`src/rtl/instruction_fetch_queue.sv`:
```
// Instruction fetch queue: holds the PC, reads a 1-cycle-latency ROM, buffers
// returned words in a small prefetch FIFO and presents one registered
// instruction per cycle to decode (NOP bubble when empty, hold on stall,
// flush on redirect).
module instruction_fetch_queue #(
   parameter int                    INS_WIDTH  = 20,
   parameter int                    ADDR_WIDTH = 10,
   parameter int                    DEPTH      = 4,
   parameter logic [ADDR_WIDTH-1:0] RESET_PC   = '0
) (
   input  logic                      clk,
   input  logic                      reset,
   output logic                      imem_req,
   output logic [ADDR_WIDTH-1:0]     imem_addr,
   input  logic [INS_WIDTH-1:0]      imem_rdata,
   input  logic                      stall,
   input  logic                      redirect,
   input  logic [ADDR_WIDTH-1:0]     redirect_pc,
   output logic [INS_WIDTH-1:0]      ins,
   output logic [ADDR_WIDTH-1:0]     ins_pc,
   output logic                      ins_valid,
   output logic [$clog2(DEPTH):0]    queue_count
);

   localparam int PW = $clog2(DEPTH);
   localparam int CW = PW + 1;

   logic [ADDR_WIDTH-1:0] r_pc;
   logic [ADDR_WIDTH-1:0] r_rsp_pc;
   logic                  r_inflight;
   logic                  r_drop;

   logic [INS_WIDTH-1:0]  r_mem_ins [DEPTH];
   logic [ADDR_WIDTH-1:0] r_mem_pc  [DEPTH];
   logic [PW-1:0]         r_wptr;
   logic [PW-1:0]         r_rptr;
   logic [CW-1:0]         r_count;

   logic [INS_WIDTH-1:0]  r_ins;
   logic [ADDR_WIDTH-1:0] r_ins_pc;
   logic                  r_ins_valid;

   logic [CW:0]           w_credit;
   logic                  w_req;
   logic                  w_push;
   logic                  w_pop;
   logic                  w_empty;

   // Outstanding credit: queued words plus the one read in flight. A pop in
   // the same cycle is deliberately not credited, keeping the issue path short.
   assign w_credit = {1'b0, r_count} + {{CW{1'b0}}, r_inflight};
   assign w_req    = ~reset & ~redirect & (w_credit < (CW+1)'(DEPTH));
   assign w_empty  = (r_count == '0);
   // A response landing in a redirect cycle belongs to the old path; the
   // FIFO clear wins over the push.
   assign w_push   = r_inflight & ~r_drop & ~redirect;
   assign w_pop    = ~redirect & ~stall & ~w_empty;

   assign imem_req    = w_req;
   assign imem_addr   = r_pc;
   assign ins         = r_ins;
   assign ins_pc      = r_ins_pc;
   assign ins_valid   = r_ins_valid;
   assign queue_count = r_count;

   // PC, in-flight tracking and the kill flag for a stale response
   always_ff @(posedge clk or posedge reset) begin
      if (reset) begin
         r_pc       <= RESET_PC;
         r_rsp_pc   <= '0;
         r_inflight <= 1'b0;
         r_drop     <= 1'b0;
      end else begin
         r_inflight <= w_req;
         r_drop     <= redirect ? r_inflight : 1'b0;
         if (redirect) begin
            r_pc <= redirect_pc;
         end else if (w_req) begin
            r_pc     <= r_pc + 1'b1;
            r_rsp_pc <= r_pc;
         end
      end
   end

   // FIFO pointers and occupancy; a redirect empties the queue
   always_ff @(posedge clk or posedge reset) begin
      if (reset) begin
         r_wptr  <= '0;
         r_rptr  <= '0;
         r_count <= '0;
      end else if (redirect) begin
         r_wptr  <= '0;
         r_rptr  <= '0;
         r_count <= '0;
      end else begin
         if (w_push) r_wptr <= r_wptr + 1'b1;
         if (w_pop)  r_rptr <= r_rptr + 1'b1;
         case ({w_push, w_pop})
            2'b10:   r_count <= r_count + 1'b1;
            2'b01:   r_count <= r_count - 1'b1;
            default: r_count <= r_count;
         endcase
      end
   end

   // FIFO storage: word plus the address it was fetched from
   always_ff @(posedge clk) begin
      if (w_push) begin
         r_mem_ins[r_wptr] <= imem_rdata;
         r_mem_pc[r_wptr]  <= r_rsp_pc;
      end
   end

   // Decode-facing output register: redirect > stall > pop > bubble
   always_ff @(posedge clk or posedge reset) begin
      if (reset) begin
         r_ins       <= '0;
         r_ins_pc    <= '0;
         r_ins_valid <= 1'b0;
      end else if (redirect) begin
         r_ins       <= '0;
         r_ins_valid <= 1'b0;
      end else if (stall) begin
         r_ins       <= r_ins;
         r_ins_pc    <= r_ins_pc;
         r_ins_valid <= r_ins_valid;
      end else if (!w_empty) begin
         r_ins       <= r_mem_ins[r_rptr];
         r_ins_pc    <= r_mem_pc[r_rptr];
         r_ins_valid <= 1'b1;
      end else begin
         r_ins       <= '0;
         r_ins_valid <= 1'b0;
      end
   end

endmodule

```
`config.mk`:
```
export PLATFORM = ihp-sg13g2
export DESIGN_NAME = instruction_fetch_queue
export DESIGN_NICKNAME = d
export VERILOG_FILES = /design/src/rtl/instruction_fetch_queue.sv
export SDC_FILE = /design/constraint.sdc
export NUM_CORES = 1
export LEC_CHECK = 0
export ABC_AREA = 1
export BUFFER_PORTS_ARGS = -buffer_cell sg13g2_buf_2
export CORE_MARGIN = 25
export CORE_UTILIZATION = 58
export DETAILED_ROUTE_END_ITERATION = 8
export PLACE_DENSITY = 0.87
export REMOVE_ABC_BUFFERS = 1
export SLEW_MARGIN = 10
export SYNTH_ARGS = -nofsm -noshare
export SYNTH_HDL_FRONTEND = slang
export SYNTH_SLANG_ARGS = --single-unit
```
`constraint.sdc`:
```
create_clock -name clk -period 2.1 [get_ports clk]
set_clock_uncertainty 0.2 [all_clocks]
set_input_delay 0.315 -clock clk [delete_from_list [all_inputs] [get_ports clk]]
set_output_delay 0.315 -clock clk [all_outputs]
set_load 0.05 [all_outputs]
```
==> impl_metrics.ini <==
[logic_synthesis]
ys_types = 27
syn_area_um2 = 14800
yosysSeqAreaShare_pct = 59.6
synth_compound_area_share_pct = 15.8
synth_area_per_cell_um2 = 16.7
synth-main-ff-cell = dfrbpq_1
netlist_instances = 885
synth.area.mux_share_pct = 0
synth_simple_gate_area_share_pct = 17.9
ys_ff_latch = 180
synth_comb_area_leader = simple AND/OR/NAND/NOR gates
synth_top_area_share_pct = 59.6
synth_area_leaders = dfrbpq_1 (60%), nand2_1 (14%), o21ai_1 (10%)
yosys.area.top_type = dfrbpq_1
synth-xor-area-share_pct = 0.294
synth.most_common_cell = nand2_1
yosys_warnings = 1
synthTopCellsByCount = nand2_1 (276), dfrbpq_1 (180), o21ai_1 (167)

[power]
vdd_drop_max_mv = 14.9
p_leak_nw = 519
p_per_area_nw_per_um2 = 635
p_total_w = 0.0118

[sta]
fmax_mhz = 557
period_share_pct = 85.5
drv_slew = 0
max_slew.worst_pin.slew_ns = 0.300
slew_headroom_pct = 88.0
setup_viol = 0
drv_fanout = 1
fin_crit_ns = 1.80
hold_viol = 0
rsz0062_at_grt = no
layout_setup_ws_ns = 0.304
whs_ns = 0.0203

[global_route]
metal3_usage_pct = 12.9
groute.usage.overall_pct = 9.16
grt_overflow = 0
grt_use_metal2_pct = 24.8
antenna_found_initial = 0
grt-busiest-layer = Metal2
grt_use_metal4_pct = 0.176
grt_pass1_wl_mm = 47.8
grt_pass1_vias = 7117
grt_max_degree = 17

[die]
die_x_um = 210
pin_count = 79
die_area_um2 = 44000
rows = 41
fp.dieH_um = 210
start_util_pct = 60.1
core_area_um2 = 24600
tap_cells = 0

[finish]
antenna_cells = 0
finish.net_count = 1237
area_growth_pct = 25.0
finish.utilization_pct = 75.2
design_area_um2 = 18500
drive_gt1_share_pct = 12.0

[routing]
drtPass1Iterations = 4
drc_errors = 0
drt-wirelength-per-cell_um = 25.1
num_vias = 7134
finalWirelength_mm = 30.5
ant_nets = 0
drtIter0Drc = 530
via_per_inst = 5.88

[worst_setup_path]
worstPathRequired_ns = 1.58
cp.arrival_ns = 1.28
worstPathMaxFanout = 8
startpoint_type = flip-flop
end_kind = primary output
crit_type = flip-flop to primary output

[clock_tree]
clockBufferDepth = 3
cts-root-buf = buf_8
cts_tree = done
clock_latency_ns = 0.38
cts_max_level = 5
cts_setup_buffers = 0
clock_sinks = 180
clk_pin_slew_ns = 0.03
cts_buffers = 49

[placement]
gp_congestion = 0.473
pre_cts_ws_ns = 0.506
dp_hpwl_mm = 20.8
io_buffers = 78
place_area_um2 = 16500

[status]
violations = fanout limit
status = complete, but fails checks

[worst_hold_path]
hold_class = input pin to flip-flop

[flow_run]
cap_violations = 0
-- per-stage QoR --
step / TNS (ns) / cells
floorplan: -19.10 / 945
global placement: 0 / 1123
detailed placement: 0 / 1123
CTS: 0 / 1213
global route: 0 / 1213
finish: 0 / 1213
-- critical path, cell delays in order, from the launching register on --
cell      delay (ns)
dfrbpq_1        0.23
nand2_1         0.05
inv_1           0.06
nand2_1         0.04
nand2_1         0.20
inv_2           0.13
buf_2           0.18
-- sequential cells by signal, summed over array words and instances (netlist names) --
register / flops
r_rptr: 2
r_wptr: 2
ins: 20
r_rsp_pc: 10
r_mem_pc: 40
ins_pc: 10
r_mem_ins: 80
r_drop: 1
ins_valid: 1
r_inflight: 1
queue_count: 3
imem_addr: 10
-- logic make-up after synthesis --
kind of cell | after synthesis
other | 1
xor gates and xnor gates | 3
AOI/OAI and AO/OA | 243
and+or+nand+nor | 346
buffers and inverters | 112
DFF | 180
-- area by class of cell --
| class | instances | area [um^2] |
|---|---|---|
| clock buffers | 49 | 1500 |
| clock inverters | 12 | 65.3 |
| fillers | 1009 | 6120 |
| inverters | 53 | 299 |
| multi-input cells | 592 | 5030 |
| flip-flops and latches | 180 | 8820 |
| tie cells | 120 | 871 |
| repair buffers | 207 | 1920 |
-- worst paths after layout --
kind / start / endpoint / slack [ns] / cells past startpoint
max in group asynchronous: reset / r_rptr[1]$_DFFE_PP0P_ / 1.16 / 4
min in group asynchronous: reset / queue_count[2]$_DFFE_PP0P_ / 0.07 / 2
worst max-delay path: queue_count[0]$_DFFE_PP0P_ / imem_req / 0.30 / 6
worst min-delay path: imem_rdata[17] / r_mem_ins[1][17]$_DFFE_PP_ / 0.02 / 3
worst max register to register: r_inflight$_DFF_PP0_ / r_mem_ins[0][5]$_DFFE_PP_ / 0.50 / 7
worst min register to register: ins[19]$_DFFE_PP0P_ / ins[19]$_DFFE_PP0P_ / 0.09 / 2
-- power breakdown --
| group | switching [W] | total (W) | internal (W) |
|---|---|---|---|
| Clock | 0.00111 | 0.00339 | 0.00228 |
| Combinational | 0.00143 | 0.00215 | 0.000720 |
| Sequential | 0.000353 | 0.00622 | 0.00587 |
| Total | 0.00290 | 0.0118 | 0.00886 |
-- routing by layer --
metal | wire length (um) | part of all wire [%] | vias to the layer above
Metal1 | - | - | 3581
Metal2 | 16700 | 55 | 3259
Metal3 | 12100 | 40 | 292
Metal4 | 1690 | 5.5 | 2
Metal5 | 1 | 0.0033 | -
-- layout by cell type (no fill, tap or decap), types with 2 or more instances in the layout --
cell,instances
o21ai_1,167
inv_2,3
xnor2_1,2
a22oi_1,7
nand2_1,276
inv_1,61
buf_16,16
buf_2,82
tiehi,120
nand3_1,46
dlygate4sd3_1,29
nor2_2,3
nor2b_2,2
a21o_1,32
nor2_1,8
a21oi_1,37
nand2_2,3
nor2b_1,2
nand2b_1,2
buf_1,95
buf_8,33
dfrbpq_1,180
-- timing repair --
item,CTS,global route
resized for setup,0,0
hold endpoints to repair,79,0
hold buffers,29,0
Power figures use the tool's default switching activity.
